===== src/rtl/select_first_pkg.sv =====
// Shared widths, item types and extension helpers for the select-first stage.
package select_first_pkg;

  localparam int unsigned N_CH = 4;   // request channels, index 0 = highest priority
  localparam int unsigned DW   = 11;  // signed output width
  localparam int unsigned IW   = 4;   // signed channel width
  localparam int unsigned DFW  = 8;   // unsigned default-source width

  // One-hot source select; bit N_CH marks the default source.
  typedef logic [N_CH:0] sel_t;

  typedef struct packed {
    logic [DW-1:0] data;
    sel_t          sel;
  } item_t;

  // Sign-extend a channel value to the output width.
  function automatic logic [DW-1:0] sext_iw(input logic [IW-1:0] v);
    return {{(DW-IW){v[IW-1]}}, v};
  endfunction

  // Zero-extend the default value to the output width.
  function automatic logic [DW-1:0] zext_dfw(input logic [DFW-1:0] v);
    return {{(DW-DFW){1'b0}}, v};
  endfunction

endpackage


===== src/rtl/skid_buf.sv =====
// Two-entry valid/ready buffer: output register plus one skid register.
// Latency 1, full throughput; the skid entry absorbs one item under backpressure.
module skid_buf
  import select_first_pkg::*;
(
  input  logic  clk,
  input  logic  rst,
  input  logic  in_valid,
  output logic  in_ready,
  input  item_t in_item,
  output logic  out_valid,
  input  logic  out_ready,
  output item_t out_item
);

  logic  rdy_q;         // low through the reset-release cycle so no handshake lands on it
  logic  out_valid_q;
  item_t out_item_q;
  logic  skid_valid_q;
  item_t skid_item_q;
  logic  in_xfer;
  logic  out_free;

  assign in_ready  = rdy_q & ~skid_valid_q;
  assign in_xfer   = in_valid & in_ready;
  assign out_free  = ~out_valid_q | out_ready;
  assign out_valid = out_valid_q;
  assign out_item  = out_item_q;

  // Output register refills from skid first, else directly from the input; else skid catches.
  always_ff @(posedge clk or negedge rst) begin
    if (!rst) begin
      rdy_q        <= 1'b0;
      out_valid_q  <= 1'b0;
      out_item_q   <= '0;
      skid_valid_q <= 1'b0;
      skid_item_q  <= '0;
    end else begin
      rdy_q <= 1'b1;
      if (out_free) begin
        if (skid_valid_q) begin
          out_valid_q  <= 1'b1;
          out_item_q   <= skid_item_q;
          skid_valid_q <= 1'b0;
        end else if (in_xfer) begin
          out_valid_q <= 1'b1;
          out_item_q  <= in_item;
        end else begin
          out_valid_q <= 1'b0;
        end
      end else if (in_xfer) begin
        skid_valid_q <= 1'b1;
        skid_item_q  <= in_item;
      end
    end
  end

endmodule


===== src/rtl/select_first_stage.sv =====
// Strict-priority picker over N_CH channels plus a default source, feeding a skid buffer.
// Optional per-source grant counters when SELECT_FIRST_STAGE_STATS_EN is defined.
module select_first_stage
  import select_first_pkg::*;
(
  input  logic               clk,
  input  logic               rst,
  input  logic [N_CH-1:0]    in_valid,
  output logic [N_CH-1:0]    in_ready,
  input  logic [N_CH*IW-1:0] in_data,
  input  logic               dflt_valid,
  output logic               dflt_ready,
  input  logic [DFW-1:0]     dflt_data,
  output logic               out_valid,
  input  logic               out_ready,
  output logic [DW-1:0]      out_data,
  output logic [N_CH:0]      out_sel
`ifdef SELECT_FIRST_STAGE_STATS_EN
  ,
  input  logic               stat_clr,
  output logic [N_CH:0][15:0] stat_grants
`endif
);

  sel_t  grant;
  item_t pick;
  logic  any_grant;
  logic  accept;
  item_t buf_out;

  // Lowest-index valid channel wins; default only when no channel is valid.
  always_comb begin
    grant = '0;
    for (int i = 0; i < N_CH; i++) begin
      if (in_valid[i] && (grant == '0)) grant[i] = 1'b1;
    end
    if ((grant == '0) && dflt_valid) grant[N_CH] = 1'b1;
  end

  // Build the item for the granted source.
  always_comb begin
    pick.data = '0;
    pick.sel  = grant;
    for (int i = 0; i < N_CH; i++) begin
      if (grant[i]) pick.data = sext_iw(in_data[i*IW +: IW]);
    end
    if (grant[N_CH]) pick.data = zext_dfw(dflt_data);
  end

  assign any_grant  = |grant;
  assign in_ready   = grant[N_CH-1:0] & {N_CH{accept}};
  assign dflt_ready = grant[N_CH] & accept;

  skid_buf u_skid_buf (
    .clk       (clk),
    .rst       (rst),
    .in_valid  (any_grant),
    .in_ready  (accept),
    .in_item   (pick),
    .out_valid (out_valid),
    .out_ready (out_ready),
    .out_item  (buf_out)
  );

  assign out_data = buf_out.data;
  assign out_sel  = buf_out.sel;

`ifdef SELECT_FIRST_STAGE_STATS_EN
  sel_t xfer;
  assign xfer = grant & {(N_CH+1){accept}};

  // Saturating per-source grant counters; clear beats a same-cycle increment.
  always_ff @(posedge clk or negedge rst) begin
    if (!rst) begin
      stat_grants <= '0;
    end else if (stat_clr) begin
      stat_grants <= '0;
    end else begin
      for (int i = 0; i <= N_CH; i++) begin
        if (xfer[i] && (stat_grants[i] != 16'hFFFF)) stat_grants[i] <= stat_grants[i] + 16'd1;
      end
    end
  end
`endif

endmodule


===== config.mk =====
export PLATFORM = ihp-sg13g2
export DESIGN_NAME = select_first_stage
export DESIGN_NICKNAME = d
export VERILOG_FILES = /design/src/rtl/select_first_pkg.sv /design/src/rtl/skid_buf.sv /design/src/rtl/select_first_stage.sv
export SDC_FILE = /design/constraint.sdc
export NUM_CORES = 1
export LEC_CHECK = 0
export ABC_AREA = 1
export BUFFER_PORTS_ARGS = -buffer_cell sg13g2_buf_2
export CAP_MARGIN = 20
export CELL_PAD_IN_SITES_DETAIL_PLACEMENT = 1
export CELL_PAD_IN_SITES_GLOBAL_PLACEMENT = 1
export CORE_UTILIZATION = 40
export CTS_CLUSTER_DIAMETER = 50
export DETAILED_ROUTE_END_ITERATION = 12
export GPL_TIMING_DRIVEN = 0
export PLACE_DENSITY_LB_ADDON = 0.1
export SYNTH_ARGS = -nofsm -noshare
export SYNTH_HDL_FRONTEND = slang
export SYNTH_HIERARCHICAL = 1
export SYNTH_SLANG_ARGS = --single-unit

===== constraint.sdc =====
create_clock -name clk -period 1.8 [get_ports clk]
set_clock_uncertainty 0.15 [all_clocks]
set_input_delay 0.54 -clock clk [delete_from_list [all_inputs] [get_ports clk]]
set_output_delay 0.54 -clock clk [all_outputs]
set_load 0.005 [all_outputs]

===== ihp-sg13g2_excerpts/config.mk =====
# From ihp-sg13g2/config.mk (excerpt)
# The design's config.mk overrides what is set with ?=.
export DONT_USE_CELLS += \
sg13g2_lgcp_1 \
sg13g2_sighold \
sg13g2_slgcp_1 \
sg13g2_dfrbp_2
export MIN_ROUTING_LAYER    ?= Metal2
export MAX_ROUTING_LAYER    ?= Metal5

===== ihp-sg13g2_excerpts/tech.lef =====
# From ihp-sg13g2/lef/sg13g2_tech.lef (excerpt)
LAYER Metal2
  TYPE ROUTING ;
  DIRECTION VERTICAL ;
  PITCH 0.48 ;
  WIDTH 0.20 ;
END Metal2
LAYER Metal3
  TYPE ROUTING ;
  DIRECTION HORIZONTAL ;
  PITCH 0.42 ;
  WIDTH 0.20 ;
END Metal3
LAYER Metal4
  TYPE ROUTING ;
  DIRECTION VERTICAL ;
  PITCH 0.48 ;
  WIDTH 0.20 ;
END Metal4
LAYER Metal5
  TYPE ROUTING ;
  DIRECTION HORIZONTAL ;
  PITCH 0.42 ;
  WIDTH 0.20 ;
END Metal5
# From ihp-sg13g2/lef/sg13g2_stdcell.lef (excerpt)
SITE CoreSite
  CLASS CORE ;
  SIZE 0.48 BY 3.78 ;
END CoreSite

===== ihp-sg13g2_excerpts/setRC.tcl =====
# From ihp-sg13g2/setRC.tcl (excerpt)
# kohm/um and pF/um, for estimates until the routed wires are extracted.
set_layer_rc -layer Metal2 -resistance 2.53519E-03 -capacitance 1.69121E-04
set_layer_rc -layer Metal3 -resistance 1.54329E-03 -capacitance 1.82832E-04
set_layer_rc -layer Metal4 -resistance 6.31424E-04 -capacitance 1.66454E-04
set_layer_rc -layer Metal5 -resistance 6.84051E-04 -capacitance 8.57431E-05
set_wire_rc -signal -resistance 2.07259E-03 -capacitance 1.73072E-04
set_wire_rc -clock -resistance 2.48603E-03 -capacitance 1.44812E-04

===== ihp-sg13g2_excerpts/cells.lib =====
/* Excerpt of the cell library that the flow read, with its values unchanged. Cells: for some kinds
   of gate, the type with the most total area after synthesis of the first run. It also covers part
   of the worst setup path after layout of the first run. Some of that path's arcs have their delay
   table, with only the index points near the path's slews and loads. Everything else is left out.
   */
/* ihp-sg13g2/lib/sg13g2_stdcell_typ_1p20V_25C.lib */
library (sg13g2_stdcell_typ_1p20V_25C) {
  delay_model : table_lookup;
  capacitive_load_unit (1,pf);
  leakage_power_unit : "1pW";
  time_unit : "1ns";
  voltage_unit : "1V";
  nom_temperature : 25;
  nom_voltage : 1.2;
  operating_conditions (sg13g2_stdcell_typ_1p20V_25C) {
    process : 1;
    temperature : 25;
    voltage : 1.2;
  }
  lu_table_template (TIMING_DELAY_7x7ds1) {
    variable_1 : input_net_transition;
    variable_2 : total_output_net_capacitance;
  }
  cell (sg13g2_buf_16) {
    area : 45.36;
    pin (X) {
      direction : "output";
      function : "A";
      timing () {
        related_pin : "A";
        timing_sense : positive_unate;
        timing_type : combinational;
        cell_fall (TIMING_DELAY_7x7ds1) {
          index_1 ("0.0186, 0.0966");
          index_2 ("0.001, 0.3744");
          values ( \
            "0.0631229, 0.12956", \
            "0.100157, 0.167888" \
          );
        }
      }
    }
    pin (A) {
      direction : "input";
      capacitance : 0.0170499;
    }
  }
  cell (sg13g2_buf_2) {
    area : 9.072;
    pin (X) {
      direction : "output";
      function : "A";
      timing () {
        related_pin : "A";
        timing_sense : positive_unate;
        timing_type : combinational;
        cell_rise (TIMING_DELAY_7x7ds1) {
          index_1 ("0.0186, 0.0966");
          index_2 ("0.001, 0.0468, 0.078");
          values ( \
            "0.0560683, 0.126202, 0.169967", \
            "0.0935084, 0.164723, 0.20844" \
          );
        }
      }
    }
    pin (A) {
      direction : "input";
      capacitance : 0.00261926;
    }
  }
  cell (sg13g2_buf_8) {
    area : 23.5872;
    cell_leakage_power : 692.69;
    pin (X) {
      direction : "output";
      function : "A";
    }
    pin (A) {
      direction : "input";
      capacitance : 0.00856578;
    }
  }
  cell (sg13g2_dfrbpq_1) {
    area : 48.9888;
    cell_leakage_power : 510.516;
    pin (Q) {
      direction : "output";
      function : "IQ";
    }
    pin (CLK) {
      direction : "input";
      capacitance : 0.00276968;
    }
    pin (D) {
      direction : "input";
      capacitance : 0.00141962;
    }
    pin (RESET_B) {
      direction : "input";
      capacitance : 0.00508666;
    }
    ff (IQ,IQN) {
      clear : "RESET_B'";
      clocked_on : "CLK";
      next_state : "D";
    }
  }
  cell (sg13g2_inv_1) {
    area : 5.4432;
    cell_leakage_power : 63.0032;
    pin (Y) {
      direction : "output";
      function : "!(A)";
    }
    pin (A) {
      direction : "input";
      capacitance : 0.00286745;
    }
  }
  cell (sg13g2_nand2_1) {
    area : 7.2576;
    cell_leakage_power : 81.2456;
    pin (Y) {
      direction : "output";
      function : "!(A*B)";
    }
    pin (A) {
      direction : "input";
      capacitance : 0.00288593;
    }
    pin (B) {
      direction : "input";
      capacitance : 0.00297812;
    }
  }
  cell (sg13g2_nand2_2) {
    area : 10.8864;
    pin (Y) {
      direction : "output";
      function : "!(A*B)";
      timing () {
        related_pin : "B";
        timing_sense : negative_unate;
        timing_type : combinational;
        cell_fall (TIMING_DELAY_7x7ds1) {
          index_1 ("0.0966, 0.174");
          index_2 ("0.001, 0.0468");
          values ( \
            "0.0573555, 0.170153", \
            "0.0707263, 0.201703" \
          );
        }
      }
    }
    pin (A) {
      direction : "input";
      capacitance : 0.00559162;
    }
    pin (B) {
      direction : "input";
      capacitance : 0.00571313;
    }
  }
  cell (sg13g2_nor3_1) {
    area : 9.072;
    cell_leakage_power : 95.0841;
    pin (Y) {
      direction : "output";
      function : "!(A+B+C)";
    }
    pin (A) {
      direction : "input";
      capacitance : 0.00301098;
    }
    pin (B) {
      direction : "input";
      capacitance : 0.00302226;
    }
    pin (C) {
      direction : "input";
      capacitance : 0.00289876;
    }
  }
  cell (sg13g2_nor3_2) {
    area : 16.3296;
    pin (Y) {
      direction : "output";
      function : "!(A+B+C)";
      timing () {
        related_pin : "B";
        timing_sense : negative_unate;
        timing_type : combinational;
        cell_rise (TIMING_DELAY_7x7ds1) {
          index_1 ("0.0186, 0.0966");
          index_2 ("0.001, 0.0468, 0.078");
          values ( \
            "0.0646975, 0.269395, 0.406645", \
            "0.0892436, 0.298488, 0.43628" \
          );
        }
      }
    }
    pin (A) {
      direction : "input";
      capacitance : 0.00575969;
    }
    pin (B) {
      direction : "input";
      capacitance : 0.0057518;
    }
    pin (C) {
      direction : "input";
      capacitance : 0.00557185;
    }
  }
}

-- Word level (Yosys, flattened, before mapping)
Cells that the tools add are included.
- $add $sub $neg: 0
- multiply operators: 0
- divide/modulo/power cells: 0
- order comparisons: 0
- eq/ne operators: 0
- shifts and indexed selects: 0
- mux-type cells: 16
- bitwise logic cells: 9
- reduce and logical (&&, ||, !) cells: 12
- operator list (cell ; number):
    $mux 11 ; 5
    $mux 16 ; 2
    $mux 1 ; 9
    $reduce_or 5->1 ; 1
    $and 4x4->4 ; 1
    $logic_and 1x1->1 ; 4
    $logic_not 4->1 ; 1
    $not 1->1 ; 4
    $reduce_and 2->1 ; 2
    $reduce_bool 2->1 ; 2
    $and 1x1->1 ; 3
    $logic_not 3->1 ; 1
    $logic_not 2->1 ; 1
    $or 1x1->1 ; 1
- register bits after elaboration: 35
- bits in latches: 0
- memory bits (writable): 0
- ROM bits: 0
- input bits: 32
- output and inout port bits: 22
- word-level logic and storage cells: 44
- memories: 0

-- Logic depth before layout (Yosys ltp)
Gate-level depths: netlist of the first run.
- word-level depth: 17
- gate-level depth with buffers: 11
- gate-level depth less buffers: 11

-- Cells and area by module
The synthesis of the first run kept the hierarchy.
- modules (own cells, without submodules) (module ; times used ; cells each ; area an instance (um^2) ; sequential area each (um^2)):
    skid_buf ; 1 ; 218 ; 3251.4 ; 1714.6
    select_first_stage ; 1 ; 66 ; 531.6 ; 0.0

-- Least setup slack after synthesis of the first run
Ideal clock, no wire load.
- path kind: input -> output
- start point: in in_valid[2]
- end point: out in_ready[3]
- arrival time: 0.854 ns
- data required time: 1.110 ns
- path slack: 0.256 ns
- cell stages on the path: 3
- buffers on the path: 0
- cell sequence: inv_1 -> nand3_1 -> nor2_1
- word-level cells in the longest chain between the ends: 6
- ends and longest elaborated chain (item ; line ; source):
    start: declaration ; select_first_stage.sv:8 ; input logic [N_CH-1:0] in_valid,
    $logic_and 1x1->1 ; select_first_stage.sv:35 ; if (in_valid[i] && (grant == '0)) grant[i] = 1'b1;
    $mux 1 ; select_first_stage.sv:35 ;
    $logic_not 3->1 ; select_first_stage.sv:35 ;
    $logic_and 1x1->1 ; select_first_stage.sv:35 ;
    $mux 1 ; select_first_stage.sv:35 ;
    $and 4x4->4 ; select_first_stage.sv:51 ; assign in_ready = grant[N_CH-1:0] & {N_CH{accept}};
    end: declaration ; select_first_stage.sv:9 ; output logic [N_CH-1:0] in_ready,
Every way passes these cells.

-- Worst setup path after layout of the first run
- start point: in in_valid[0]
- end point: out dflt_ready
- word-level cells in the longest chain between the ends: 14
- ends and longest elaborated chain (item ; line ; source):
    $mux 1 (*) ; select_first_stage.sv:35 ;
    $not 1->1 ; select_first_stage.sv:35 ;
    $logic_and 1x1->1 ; select_first_stage.sv:35 ;
    $mux 1 ; select_first_stage.sv:35 ;
    $logic_not 2->1 ; select_first_stage.sv:35 ;
    $logic_and 1x1->1 ; select_first_stage.sv:35 ;
    $mux 1 ; select_first_stage.sv:35 ;
    $logic_not 3->1 ; select_first_stage.sv:35 ;
    $logic_and 1x1->1 ; select_first_stage.sv:35 ;
    $mux 1 ; select_first_stage.sv:35 ;
    $logic_not 4->1 (*) ; select_first_stage.sv:37 ; if ((grant == '0) && dflt_valid) grant[N_CH] = 1'b1;
    $logic_and 1x1->1 (*) ; select_first_stage.sv:37 ;
    $mux 1 (*) ; select_first_stage.sv:37 ;
    $and 1x1->1 (*) ; select_first_stage.sv:52 ; assign dflt_ready = grant[N_CH] & accept;
    end: declaration ; select_first_stage.sv:12 ; output logic dflt_ready,
Mark *: on every way between the ends. The rest lies on a longest branch, timed or not.

-- Cells and area after synthesis of the first run, for the excerpt's cell types
- cells by type (cell ; number ; area (um^2)):
    dfrbpq_1 ; 35 ; 1714.6
    nand2_1 ; 79 ; 573.4
    nor3_1 ; 33 ; 299.4
    inv_1 ; 26 ; 141.5
    buf_8 ; 2 ; 47.2
    buf_2 ; 5 ; 45.4
    nor3_2 ; 2 ; 32.7
    nand2_2 ; 2 ; 21.8
    other types (12) ; 100 ; 907.2
    all cells ; 284 ; 3783.0

-- Worst setup path after layout of the first run, arc by arc
Extracted parasitics: loads include the wires, and delays are computed at the effective capacitance, not at the whole load.
- path kind: input -> output
- arrival at the input port: 0.5400 ns
- arc by arc (cell ; timing arc ; transitions ; input wire delay (ns) ; input transition (ns) ; fanout ; load (pF) ; arc delay (ns) ; output arrival (ns)):
    buf_16 ; A to X ; fall to fall ; 0.0004 ; 0.0009 ; 4 ; 0.0402 ; 0.0615 ; 0.6019
    buf_16 ; A to X ; fall to fall ; 0.0007 ; 0.0226 ; 7 ; 0.0398 ; 0.0717 ; 0.6743
    nor3_2 ; B to Y ; fall to rise ; 0.0013 ; 0.0232 ; 2 ; 0.0109 ; 0.1102 ; 0.7858
    nand2_2 ; B to Y ; rise to fall ; 0.0001 ; 0.1015 ; 2 ; 0.0139 ; 0.0902 ; 0.8760
    nor3_2 ; B to Y ; fall to rise ; 0.0001 ; 0.0586 ; 1 ; 0.0046 ; 0.0936 ; 0.9697
    buf_2 ; A to X ; rise to rise ; 0.0000 ; 0.0682 ; 1 ; 0.0091 ; 0.0924 ; 1.0621
- arrival time: 1.0622 ns
- data required time: 1.1100 ns
- path slack: 0.0478 ns

==> key figures, run 1 <==
Worst setup path
  • Crit start category: input pin
  • Worst EP required: 1110 ps
  • Flop2flop setup slack: 390 ps
  • Worst r2r src: u_skid_buf/out_valid$_DFFE_PN0P_
  • Arr. time, crit path: 1060 ps
  • RR Endpoint: u_skid_buf/skid_item_q[14]$_DFFE_PN0P_
  • Crit Path Max Fanout: 7
  • Crit path kind: input pin to output port
  • Crit. End Element: output port
  • R2R depth: 7

Hold path
  • Hold_sp: u_skid_buf/skid_item_q[11]$_DFFE_PN0P_
  • Hold Path Class: flip-flop to flip-flop
  • Hold endpoint: u_skid_buf/skid_item_q[11]$_DFFE_PN0P_
  • Hold path cells: 2

Clock network
  • Clock Latency Late Sink: 230 ps
  • Clock Sinks: 35
  • Worst-path clk slew: 40 ps
  • H-tree depth: 3
  • CTS root buf: buf_4
  • Cts bufs inserted: 9
  • Hold buffer count at CTS: 0
  • Longest Clk Path Bufs: 2
  • CTS tree: done

Finish
  • Final nets: 406
  • Most frequent cells in the layout: nand2_1 (79), buf_2 (59), nor2_1 (34), dfrbpq_1 (34), nor3_1 (32)
  • Finished Cell Area: 4824 um2
  • Post-Layout Cell Count: 377
  • Fillers: 673
  • Layout cell share with drive strength beyond 1: 30.24%
  • Layout Area Growth over Synthesis: 27.53%
  • N_diodes: 0
  • Commonest non-fill, non-tap cell in the layout: nand2_1

Synth
  • Simple-Gate Fraction of Synth Area: 46.28%
  • Largest family of logic cells by synthesized area: simple AND/OR/NAND/NOR gates
  • Cell variety after synth: 20
  • Synth Instances: 284
  • YS warnings: 4
  • FF+latch count, synth: 35
  • Area of the mapped netlist: 3783 um2
  • Syn_nets: 316
  • Complex-gate fraction of the synthesized area: 0.3837%
  • Synthesized area per cell: 13.32 um2
  • Post-synthesis mux area share: 0%
  • Xor-xnor portion of the synthesized cell area: 0%
  • Seq/Total Area, Yosys: 45.32%

STA
  • Max-fanout violation count: 0
  • Final setup fails: 0
  • Tmin final: 1752 ps
  • Period utilization: 97.35%
  • Slew headroom: 90.73%
  • Maximum clock rate: 570.7 MHz
  • Sum Neg Setup Slack: 0 ps
  • Max-slew violations: 0
  • Tightest Pin Transition: 232.4 ps
  • Final hold viol count: 0

Global route
  • Vias in the first global route: 2,178
  • GR Util All Layers: 7.188%
  • Total gr overflow: 0
  • Initial antenna violation count: 0
  • First-pass GRT wire length: 13.70 mm
  • Largest net degree at the start of global routing: 9

Floorplan
  • Initial Util: 41.29%
  • Die height: 132.3 um
  • Die area: 17,490 um2
  • CORE AREA: 9163 um2
  • Die Wd: 132.3 um
  • Io pins: 54
  • # rows: 25
  • Num tapcells: 0

Pwr
  • Power consumption: 2.129 mW
  • Maximum VDD drop: 6406 uV
  • Leakage: 261.3 nW
  • Pwr per Cell Area: 441.2 nW/um2

Status
  • Outcome: finished clean

Detailed routing
  • Drt total wl: 8.674 mm
  • Wl on Metal2: 4.478 mm
  • DR WL/cell: 23.01 um
  • Routed Antenna Nets: 0
  • DR iter-0 viols: 90
  • Via-to-Cell Ratio: 5.241
  • Metal4 wire len: 64 um
  • Remaining DRCs: 0
  • WL Metal3: 4.130 mm
  • DR vias: 1,976
  • Drt first pass iters: 4

Job
  • Max cap viols: 0

Placed design
  • Hpwl dp: 6.803 mm
  • Placed cell area: 4394 um2
  • Placed Cells: 355
  • Gpl congestion: 0.5357
  • Number of port buffers: 53
routing by layer:
metal	track usage, %	share of wire (%)	up-vias
Metal1	-	-	1076
Metal2	17.20	52	887
Metal3	12.13	48	13
Metal4	0	0.74	0
Metal5	0	0	-
flip-flops by register name (all words and copies together) (netlist names):
| signal | count |
|---|---|
| u_skid_buf/out_item | 16 |
| u_skid_buf/skid_item_q | 16 |
| u_skid_buf/out_valid | 1 |
| u_skid_buf/rdy_q | 1 |
| u_skid_buf/skid_valid_q | 1 |
kinds of logic after synthesis:
family | Yosys count
simple gates | 208
buf+inv | 39
flops | 35
compound gates | 1
other cells | 1
power breakdown:
| group | switching [mW] | total (mW) | internal (mW) |
|---|---|---|---|
| logic | 0.216 | 0.449 | 0.233 |
| clock network | 0.187 | 0.378 | 0.191 |
| registers | 0.0553 | 1.30 | 1.25 |
| total | 0.459 | 2.13 | 1.67 |
area by class of cell:
class / count / area, um2 / share of cell area, %
clock inverter: 5 / 27.22 / 0.5641
multi-input combinational: 209 / 1776 / 36.82
tie: 1 / 7.258 / 0.1504
inverter: 28 / 168.7 / 3.498
buffer: 11 / 166.9 / 3.460
timing repair buffer: 79 / 831.0 / 17.22
sequential: 35 / 1716 / 35.58
clock buffer: 9 / 130.6 / 2.708
cell usage after synthesis, drive strengths merged:
master / n / area share, %
dfrbpq: 35 / 45
nor2b: 30 / 7.4
nor2: 58 / 13
nor3: 35 / 8.8
a21oi: 1 / 0.38
inv: 28 / 4.4
buf: 11 / 3.4
and2: 1 / 0.24
nand2: 81 / 16
nand3: 3 / 0.72
tiehi: 1 / 0.19
what timing repair did:
| action | CTS | global route |
|---|---|---|
| hold endpoints to repair | 0 | 0 |
| setup endpoints to repair | 23 | 12 |
| gates resized for setup | 14 | 12 |
| setup buffers | 2 | 6 |
| pin swaps | 3 | 5 |
metrics by stage:
| step | hold WS (ps) | util, % | setup slack, ps |
|---|---|---|---|
| finish | 154.5 | 52.65 | 47.75 |
| global route | 172.2 | 52.65 | -7.233 |
| CTS | 157.4 | 50.55 | 6.613 |
| detailed placement | 144.8 | 47.96 | -395.4 |
| global placement | 142.3 | 46.53 | -116.6 |
| floorplan | 132.0 | - | 256.2 |
worst max-delay path: stages:
cell	delay, ps
buf_16	60
buf_16	70
nor3_2	110
nand2_2	90
nor3_2	90
buf_2	90
worst max-delay path by stage:
stage | from | end | cells after the start
CTS | in_valid[0] | dflt_ready | 6
floorplan | in_valid[2] | in_ready[3] | 3
detailed placement | in_valid[0] | u_skid_buf/out_item[4]$_DFFE_PN0P_ | 11
global route | u_skid_buf/skid_valid_q$_DFFE_PN0P_ | in_ready[2] | 8
finish | in_valid[0] | dflt_ready | 6
global placement | in_valid[0] | in_ready[3] | 5
No activity file was read; power rests on OpenSTA's default activity.
==> run 2, diff against run 1 <==
--- a/config.mk
+++ b/config.mk
@@ -5,7 +5,6 @@
 export SDC_FILE = /design/constraint.sdc
 export NUM_CORES = 1
 export LEC_CHECK = 0
-export ABC_AREA = 1
 export BUFFER_PORTS_ARGS = -buffer_cell sg13g2_buf_2
 export CAP_MARGIN = 20
 export CELL_PAD_IN_SITES_DETAIL_PLACEMENT = 1
==> run 2 against run 1 <==
Compared with the run above:
- the run now ends with setup timing unresolved
- critical path type unchanged
- via count shrank 30%
- count of clock-buffer cells in the layout unchanged
- sequential cell count is the same
- register-to-register slack worse by 200 ps
- combinational power decreased by 15%
- first-iteration DRC count grew 17%
- sequential power hardly changed
- clock power is essentially flat
- cell count is 36% lower
==> key figures, run 2 <==
Pwr
  • Maximum VDD drop: 2450 uV (was 6406 uV)
  • Reg power frac: 63.6% (was 61.1%)
  • Clk network pwr share: 18.1% (was 17.8%)
  • Pwr per Cell Area: 487.0 nW/um2 (was 441.2 nW/um2)
  • P_sw: 0.3786 mW (was 0.4586 mW)
  • Leakage: 238.1 nW (was 261.3 nW)
  • Sw frac: 18.10% (was 21.54%)
  • Combinational Power Share: 18.3% (was 21.1%)
  • Int Pwr: 1.713 mW (was 1.670 mW)

Detailed routing
  • Via-to-Cell Ratio: 5.800 (was 5.241)
  • Drt first pass iters: 4 (unchanged)
  • Wl on Metal2: 4.269 mm (was 4.478 mm)
  • Drt total wl: 7.653 mm (was 8.674 mm)
  • DR iter-0 viols: 105 (was 90)
  • DR WL/cell: 31.89 um (was 23.01 um)
  • DR vias: 1,392 (was 1,976)
  • WL Metal3: 3.335 mm (was 4.130 mm)
  • Remaining DRCs: 0 (unchanged)
  • Metal4 wire len: 47 um (was 64 um)
  • Routed Antenna Nets: 0 (unchanged)

Worst setup path
  • Cell at the slowest stage of the critical path: nor4_2 (was nor3_2)
  • RR Endpoint: u_skid_buf/skid_item_q[14]$_DFFE_PN0P_ (unchanged)
  • Crit path kind: input pin to output port (unchanged)
  • Worst r2r src: u_skid_buf/skid_valid_q$_DFFE_PN0P_ (was u_skid_buf/out_valid$_DFFE_PN0P_)
  • R2R depth: 8 (was 7)
  • CP Depth: 6 (unchanged)
  • Worst Setup SP: in_valid[1] (was in_valid[0])
  • Crit Path Max Fanout: 3 (was 7)
  • Slowest stage delay, CP: 160 ps (was 110 ps)
  • Flop2flop setup slack: 190 ps (was 390 ps)
  • Ordered list of cells on the worst path: buf_16 -> nor4_2 -> buf_2 -> and2_1 -> and2_1 -> buf_2 (was buf_16 -> buf_16 -> nor3_2 -> nand2_2 -> nor3_2 -> buf_2)
  • CP Buf/Inv Count: 3 (unchanged)
  • Crit. End Element: output port (unchanged)
  • Arr. time, crit path: 1130 ps (was 1060 ps)
  • Worst EP required: 1110 ps (about the same)
  • Top delay family on crit path: simple AND/OR/NAND/NOR gates (unchanged)
  • Crit start category: input pin (unchanged)
  • CP Capture Point: dflt_ready (unchanged)

Finish
  • Final nets: 269 (was 406)
  • Post-Layout Cell Count: 240 (was 377)
  • Layout cell share with drive strength beyond 1: 36.25% (was 30.24%)
  • Finished Cell Area: 4297 um2 (was 4824 um2)
  • N_diodes: 0 (unchanged)
  • Most frequent cells in the layout: buf_2 (53), mux2_1 (42), dfrbpq_1 (35) (was nand2_1 (79), buf_2 (59), nor2_1 (34), dfrbpq_1 (34), nor3_1 (32))
  • Layout Area Growth over Synthesis: 28.28% (was 27.53%)
  • Commonest non-fill, non-tap cell in the layout: buf_2 (was nand2_1)

Placed design
  • Gpl congestion: 0.6215 (was 0.5357)
  • Number of port buffers: 52 (was 53)
  • Placed cell area: 3915 um2 (was 4394 um2)
  • Placed Cells: 215 (was 355)
  • Hpwl dp: 5.798 mm (was 6.803 mm)

Synth
  • Yosys top cell by area: dfrbpq_1 (unchanged)
  • Synthesized area per cell: 22.33 um2 (was 13.32 um2)
  • YS warnings: 4 (unchanged)
  • Top post-synthesis cells by count: mux2_1 (42), dfrbpq_1 (35), nand3_1 (20) (was nand2_1 (79), dfrbpq_1 (35), nor2_1 (34))
  • Cell variety after synth: 24 (was 20)
  • FF+latch count, synth: 35 (unchanged)
  • Prevailing post-synth register cell: dfrbpq_1 (unchanged)
  • Yosys top cell area share: 51.19% (was 45.32%)
  • Syn_nets: 182 (was 316)
  • Seq/Total Area, Yosys: 51.19% (was 45.32%)
  • Synth Instances: 150 (was 284)
  • Area of the mapped netlist: 3349 um2 (was 3783 um2)
  • Top-count cell post-synth: mux2_1 (was nand2_1)
  • Top post-synthesis cells by area: dfrbpq_1 (51%), mux2_1 (23%), nand3_1 (5.4%) (was dfrbpq_1 (45%), nand2_1 (15%), nor3_1 (7.9%))

Floorplan
  • CORE AREA: 7929 um2 (was 9163 um2)
  • Die height: 126.5 um (was 132.3 um)
  • Die Wd: 126.5 um (was 132.3 um)
  • # rows: 23 (was 25)
  • Die area: 16,000 um2 (was 17,490 um2)
  • Num tapcells: 0 (unchanged)
  • Io pins: 54 (unchanged)
  • Initial Util: 42.24% (was 41.29%)

STA
  • Maximum clock rate: 548.4 MHz (was 570.7 MHz)
  • Unrepaired setup endpoints after global routing: yes
  • Final hold viol count: 0 (unchanged)
  • Max-slew violations: 0 (unchanged)
  • Tightest Pin Transition: 283.4 ps (was 232.4 ps)
  • Period utilization: 101.3% (was 97.35%)
  • Final setup fails: 1 (was 0)
  • Tmin final: 1824 ps (was 1752 ps)
  • Max-fanout violation count: 0 (unchanged)
  • Final setup margin: -23.60 ps (was 47.75 ps)
  • Slew headroom: 88.70% (was 90.73%)

Hold path
  • Hold Path Class: flip-flop to flip-flop (unchanged)

Status
  • Outcome: complete, but fails checks (was finished clean)
  • Failing checks: setup timing

Global route
  • Initial antenna violation count: 0 (unchanged)
  • First-pass GRT wire length: 11.58 mm (was 13.70 mm)
  • Vias in the first global route: 1,599 (was 2,178)
  • Largest net degree at the start of global routing: 9 (unchanged)
  • GR Util All Layers: 6.846% (was 7.188%)
  • Total gr overflow: 0 (unchanged)

Clock network
  • Clock Latency Late Sink: 220 ps (was 230 ps)
  • CTS root buf: buf_4 (unchanged)
  • CTS tree: done (unchanged)
  • Worst-path clk slew: 40 ps (about the same)
  • Clock Sinks: 35 (unchanged)
  • Cts bufs inserted: 9 (unchanged)
  • H-tree depth: 3 (unchanged)
  • Longest Clk Path Bufs: 2 (unchanged)
  • Hold buffer count at CTS: 0 (unchanged)

Job
  • Max cap viols: 0 (unchanged)
==> run 2: worst register-to-register path, stage delays in order (launching register included) <==
cell and delay [ps]:
dfrbpq_1 200, buf_16 80, buf_2 130, nor2b_2 160, and3_1 180, buf_8 100
buf_16 70, buf_1 210, mux2_1 210
==> run 2: area by class of cell <==
class,count,area (um2)
timing repair buffer,76,767.5
fill,511,3632
multi-input combinational,105,1473
inverter,1,5.443
clock buffer,9,130.6
sequential,35,1715
clock inverter,5,27.22
buffer,8,170.6
tie,1,7.258
==> run 2: stage by stage <==
step	total power, mW	setup WS, ps	util, %	hold WS, ps	setup TNS [ps]
6_report	2.092	-23.60	54.19	169.4	-23.60
5_1_grt	2.198	-73.08	54.19	176.1	-135.1
4_1_cts	2.111	-22.03	53.14	168.0	-22.03
3_5_place_dp	1.715	-247.9	49.38	154.7	-3462
3_3_place_gp	1.690	-258.4	48.19	136.2	-3999
2_1_floorplan	1.548	16.97	-	133.7	0
==> run 2: routing by layer <==
layer	GRT usage, %	vias up	share of wire (%)
Metal5	0	-	0
Metal1	-	741	-
Metal4	0	0	0.61
Metal3	10.43	14	44
Metal2	17.84	637	56
==> run 2: worst min path at each step <==
stage | slack, ps | cells after the start | end | startpoint
after floorplan | 130 | 2 | u_skid_buf/skid_valid_q$_DFFE_PN0P_ | u_skid_buf/out_valid$_DFFE_PN0P_
after global placement | 140 | 2 | u_skid_buf/skid_valid_q$_DFFE_PN0P_ | u_skid_buf/out_valid$_DFFE_PN0P_
after detailed placement | 150 | 2 | u_skid_buf/skid_valid_q$_DFFE_PN0P_ | u_skid_buf/out_valid$_DFFE_PN0P_
after CTS | 170 | 2 | u_skid_buf/skid_valid_q$_DFFE_PN0P_ | u_skid_buf/out_valid$_DFFE_PN0P_
after global routing | 180 | 1 | u_skid_buf/skid_item_q[11]$_DFFE_PN0P_ | u_skid_buf/skid_item_q[11]$_DFFE_PN0P_
final | 170 | 2 | u_skid_buf/skid_valid_q$_DFFE_PN0P_ | u_skid_buf/out_valid$_DFFE_PN0P_
==> run 2: logic make-up after synthesis <==
| kind of cell | after synthesis | share of synthesized area (%) |
|---|---|---|
| multiplexers | 48 | 26.33 |
| AND/OR/NAND/NOR | 48 | 14.03 |
| flip-flops | 35 | 51.19 |
| AO/OA/AOI/OAI | 9 | 3.034 |
| buffers and inverters | 9 | 5.200 |
| other | 1 | 0.2167 |
==> run 2: power by group through the flow <==
stage / clock network, mW / logic, mW / registers (mW)
2_1_floorplan: 0 / 0.218 / 1.33
3_3_place_gp: 0 / 0.354 / 1.34
3_5_place_dp: 0 / 0.371 / 1.34
4_1_cts: 0.394 / 0.384 / 1.33
5_1_grt: 0.434 / 0.420 / 1.34
6_report: 0.380 / 0.383 / 1.33
==> run 2: what timing repair did <==
item,4_1_cts,5_1_grt
setup endpoints to repair,4,21
gates resized for setup,14,7
endpoints found under the hold margin,0,0
pin swaps,3,4
setup buffers,6,5
==> run 3, diff against run 2 <==
--- a/config.mk
+++ b/config.mk
@@ -14,6 +14,7 @@
 export DETAILED_ROUTE_END_ITERATION = 12
 export GPL_TIMING_DRIVEN = 0
 export PLACE_DENSITY_LB_ADDON = 0.1
+export SLEW_MARGIN = 20
 export SYNTH_ARGS = -nofsm -noshare
 export SYNTH_HDL_FRONTEND = slang
 export SYNTH_HIERARCHICAL = 1
==> constraint.sdc (replaced) <==
create_clock -name clk -period 1.8 [get_ports clk]
set_clock_uncertainty 0.15 [all_clocks]
set_input_delay 0.54 -clock clk [delete_from_list [all_inputs] [get_ports clk]]
set_output_delay 0.54 -clock clk [all_outputs]
set_load 0.02 [all_outputs]
==> run 3 against run 2 <==
Compared with the run above:
- the flow still finishes with violations (setup timing)
- first-iteration DRC count shrank 47%
- via count is 0.93% higher
- power increased by 2.9%
- critical path depth is the same
- cell count up 1.7%
- sequential share of layout area fell by 0.61 points
- global-route usage is 0.084 points lower
- highest routed layer unchanged
- utilization up 0.85 points
- count of clock-buffer cells in the layout unchanged
- final area is 1.6% higher
- critical path type unchanged
- die area unchanged
==> key figures, run 3 (synthesized netlist as in run 2, its figures left out) <==
Worst setup path
  • Cell at the slowest stage of the critical path: nor4_2 (unchanged)
  • Slowest stage delay, CP: 160 ps (about the same)
  • Crit path kind: input pin to output port (unchanged)
  • Worst EP required: 1110 ps (about the same)
  • Crit Path Max Fanout: 3 (unchanged)
  • Arr. time, crit path: 1200 ps (was 1130 ps)
  • Crit. End Element: output port (unchanged)
  • Ordered list of cells on the worst path: buf_16 -> nor4_2 -> buf_4 -> and2_1 -> and2_2 -> buf_8 (was buf_16 -> nor4_2 -> buf_2 -> and2_1 -> and2_1 -> buf_2)
  • Flop2flop setup slack: 200 ps (was 190 ps)
  • Worst r2r src: u_skid_buf/skid_valid_q$_DFFE_PN0P_ (unchanged)
  • Crit start category: input pin (unchanged)
  • RR Endpoint: u_skid_buf/skid_item_q[14]$_DFFE_PN0P_ (unchanged)
  • R2R depth: 10 (was 8)

STA
  • Maximum clock rate: 529.7 MHz (was 548.4 MHz)
  • Worst hold slack: 163.8 ps (was 169.4 ps)
  • Sum Neg Setup Slack: -87.69 ps (was -23.60 ps)
  • Final hold viol count: 0 (unchanged)
  • Tmin final: 1888 ps (was 1824 ps)
  • Tightest Pin Transition: 256.6 ps (was 283.4 ps)
  • Period utilization: 104.9% (was 101.3%)
  • Max-fanout violation count: 0 (unchanged)
  • Unrepaired setup endpoints after global routing: yes (unchanged)
  • Max-slew violations: 0 (unchanged)
  • Final setup fails: 1 (unchanged)
  • Slew headroom: 89.76% (was 88.70%)
  • Final setup margin: -87.69 ps (was -23.60 ps)

Clock network
  • Cts bufs inserted: 9 (unchanged)
  • Hold buffer count at CTS: 0 (unchanged)
  • Clock Latency Late Sink: 220 ps (about the same)
  • Worst-path clk slew: 40 ps (about the same)
  • CTS root buf: buf_4 (unchanged)
  • Clock Sinks: 35 (unchanged)
  • Longest Clk Path Bufs: 2 (unchanged)
  • CTS tree: done (unchanged)
  • H-tree depth: 3 (unchanged)

Detailed routing
  • DR WL/cell: 30.50 um (was 31.89 um)
  • DR iter-0 viols: 56 (was 105)
  • Routed Antenna Nets: 0 (unchanged)
  • Drt first pass iters: 4 (unchanged)
  • DR vias: 1,405 (was 1,392)
  • Remaining DRCs: 0 (unchanged)
  • Drt total wl: 7.442 mm (was 7.653 mm)
  • Via-to-Cell Ratio: 5.758 (was 5.800)

Finish
  • Layout cell share with drive strength beyond 1: 36.48% (was 36.25%)
  • Most frequent cells in the layout: buf_2 (51), mux2_1 (42), dfrbpq_1 (35) (was buf_2 (53), mux2_1 (42), dfrbpq_1 (35))
  • Layout Area Growth over Synthesis: 30.28% (was 28.28%)
  • Commonest non-fill, non-tap cell in the layout: buf_2 (unchanged)
  • Final nets: 273 (was 269)
  • N_diodes: 0 (unchanged)
  • Finished Cell Area: 4364 um2 (was 4297 um2)
  • Post-layout util: 55.03% (was 54.19%)
  • Post-Layout Cell Count: 244 (was 240)

Hold path
  • Hold Path Class: flip-flop to flip-flop (unchanged)
  • Hold path cells: 2 (unchanged)
  • Hold endpoint: u_skid_buf/skid_valid_q$_DFFE_PN0P_ (unchanged)
  • Hold_sp: u_skid_buf/out_valid$_DFFE_PN0P_ (unchanged)

Global route
  • Total gr overflow: 0 (unchanged)
  • Largest net degree at the start of global routing: 9 (unchanged)
  • First-pass GRT wire length: 11.41 mm (was 11.58 mm)
  • Vias in the first global route: 1,626 (was 1,599)
  • Initial antenna violation count: 0 (unchanged)
  • GR Util All Layers: 6.762% (was 6.846%)

Placed design
  • Placed cell area: 3925 um2 (was 3915 um2)
  • Gpl congestion: 0.5757 (was 0.6215)
  • Setup WS pre-CTS: -313.5 ps (was -247.9 ps)
  • Number of port buffers: 52 (unchanged)
  • Hpwl dp: 5.787 mm (was 5.798 mm)
  • Placed Cells: 216 (was 215)

Floorplan
  • Die area: 16,000 um2 (unchanged)
  • Initial Util: 42.24% (unchanged)
  • Io pins: 54 (unchanged)
  • Num tapcells: 0 (unchanged)
  • Die Wd: 126.5 um (unchanged)
  • CORE AREA: 7929 um2 (unchanged)
  • Die height: 126.5 um (unchanged)
  • # rows: 23 (unchanged)

Pwr
  • Power consumption: 2.154 mW (was 2.092 mW)
  • Maximum VDD drop: 3014 uV (was 2450 uV)
  • Pwr per Cell Area: 493.6 nW/um2 (was 487.0 nW/um2)
  • Leakage: 233.2 nW (was 238.1 nW)

Status
  • Outcome: complete, but fails checks (unchanged)
  • Failing checks: setup timing (unchanged)

Job
  • Max cap viols: 0 (unchanged)
run 3: cell count changes in the layout (fill, tap and decap cells not counted):
| cell | before | now |
|---|---|---|
| and2_2 | 1 | 2 |
| buf_2 | 53 | 51 |
| and2_1 | 6 | 5 |
| buf_8 | 4 | 6 |
| buf_4 | 11 | 12 |
| buf_1 | 21 | 24 |
run 3: where the power goes:
part | switching [mW] | internal [mW]
logic | 0.186 | 0.256
registers | 0.0568 | 1.27
clock network | 0.190 | 0.191
total | 0.433 | 1.72
run 3: final cells by class:
cell class,count,area (um2)
Timing Repair Buffer,80,832.8
Buffer,8,170.6
Fill cell,507,3565
Tie cell,1,7.258
Sequential cell,35,1715
Inverter,1,5.443
Clock inverter,5,27.22
Multi-Input combinational cell,105,1475
Clock buffer,9,130.6
run 3: worst max path at each step:
stage	slack, ps	from	endpoint
finish	-90	in_valid[1]	dflt_ready
global route	-120	in_valid[0]	dflt_ready
CTS	-90	in_valid[1]	dflt_ready
detailed placement	-310	in_valid[3]	dflt_ready
global placement	-310	in_valid[3]	dflt_ready
floorplan	-20	in_valid[3]	dflt_ready
run 3: what timing repair did:
| item | CTS | global route |
|---|---|---|
| hold endpoints to repair | 0 | 0 |
| pin swaps | 2 | 2 |
| gates cloned | 0 | 0 |
| setup buffers | 8 | 6 |
| resized for setup | 19 | 7 |
| endpoints found under the setup margin | 5 | 21 |
run 3: worst max-delay path: cells and delay by family:
kind	cells	cell delay [ps]
and+or+nand+nor	3	380
buffers and inverters	3	280
run 3: per-layer routing:
metal	vias to the layer above	track usage (%)	wire length, um	share of wire, %
Metal3	2	11.15	3352	45
Metal5	-	0	0	0
Metal1	750	-	-	-
Metal4	0	0	4	0.054
Metal2	653	16.50	4085	55
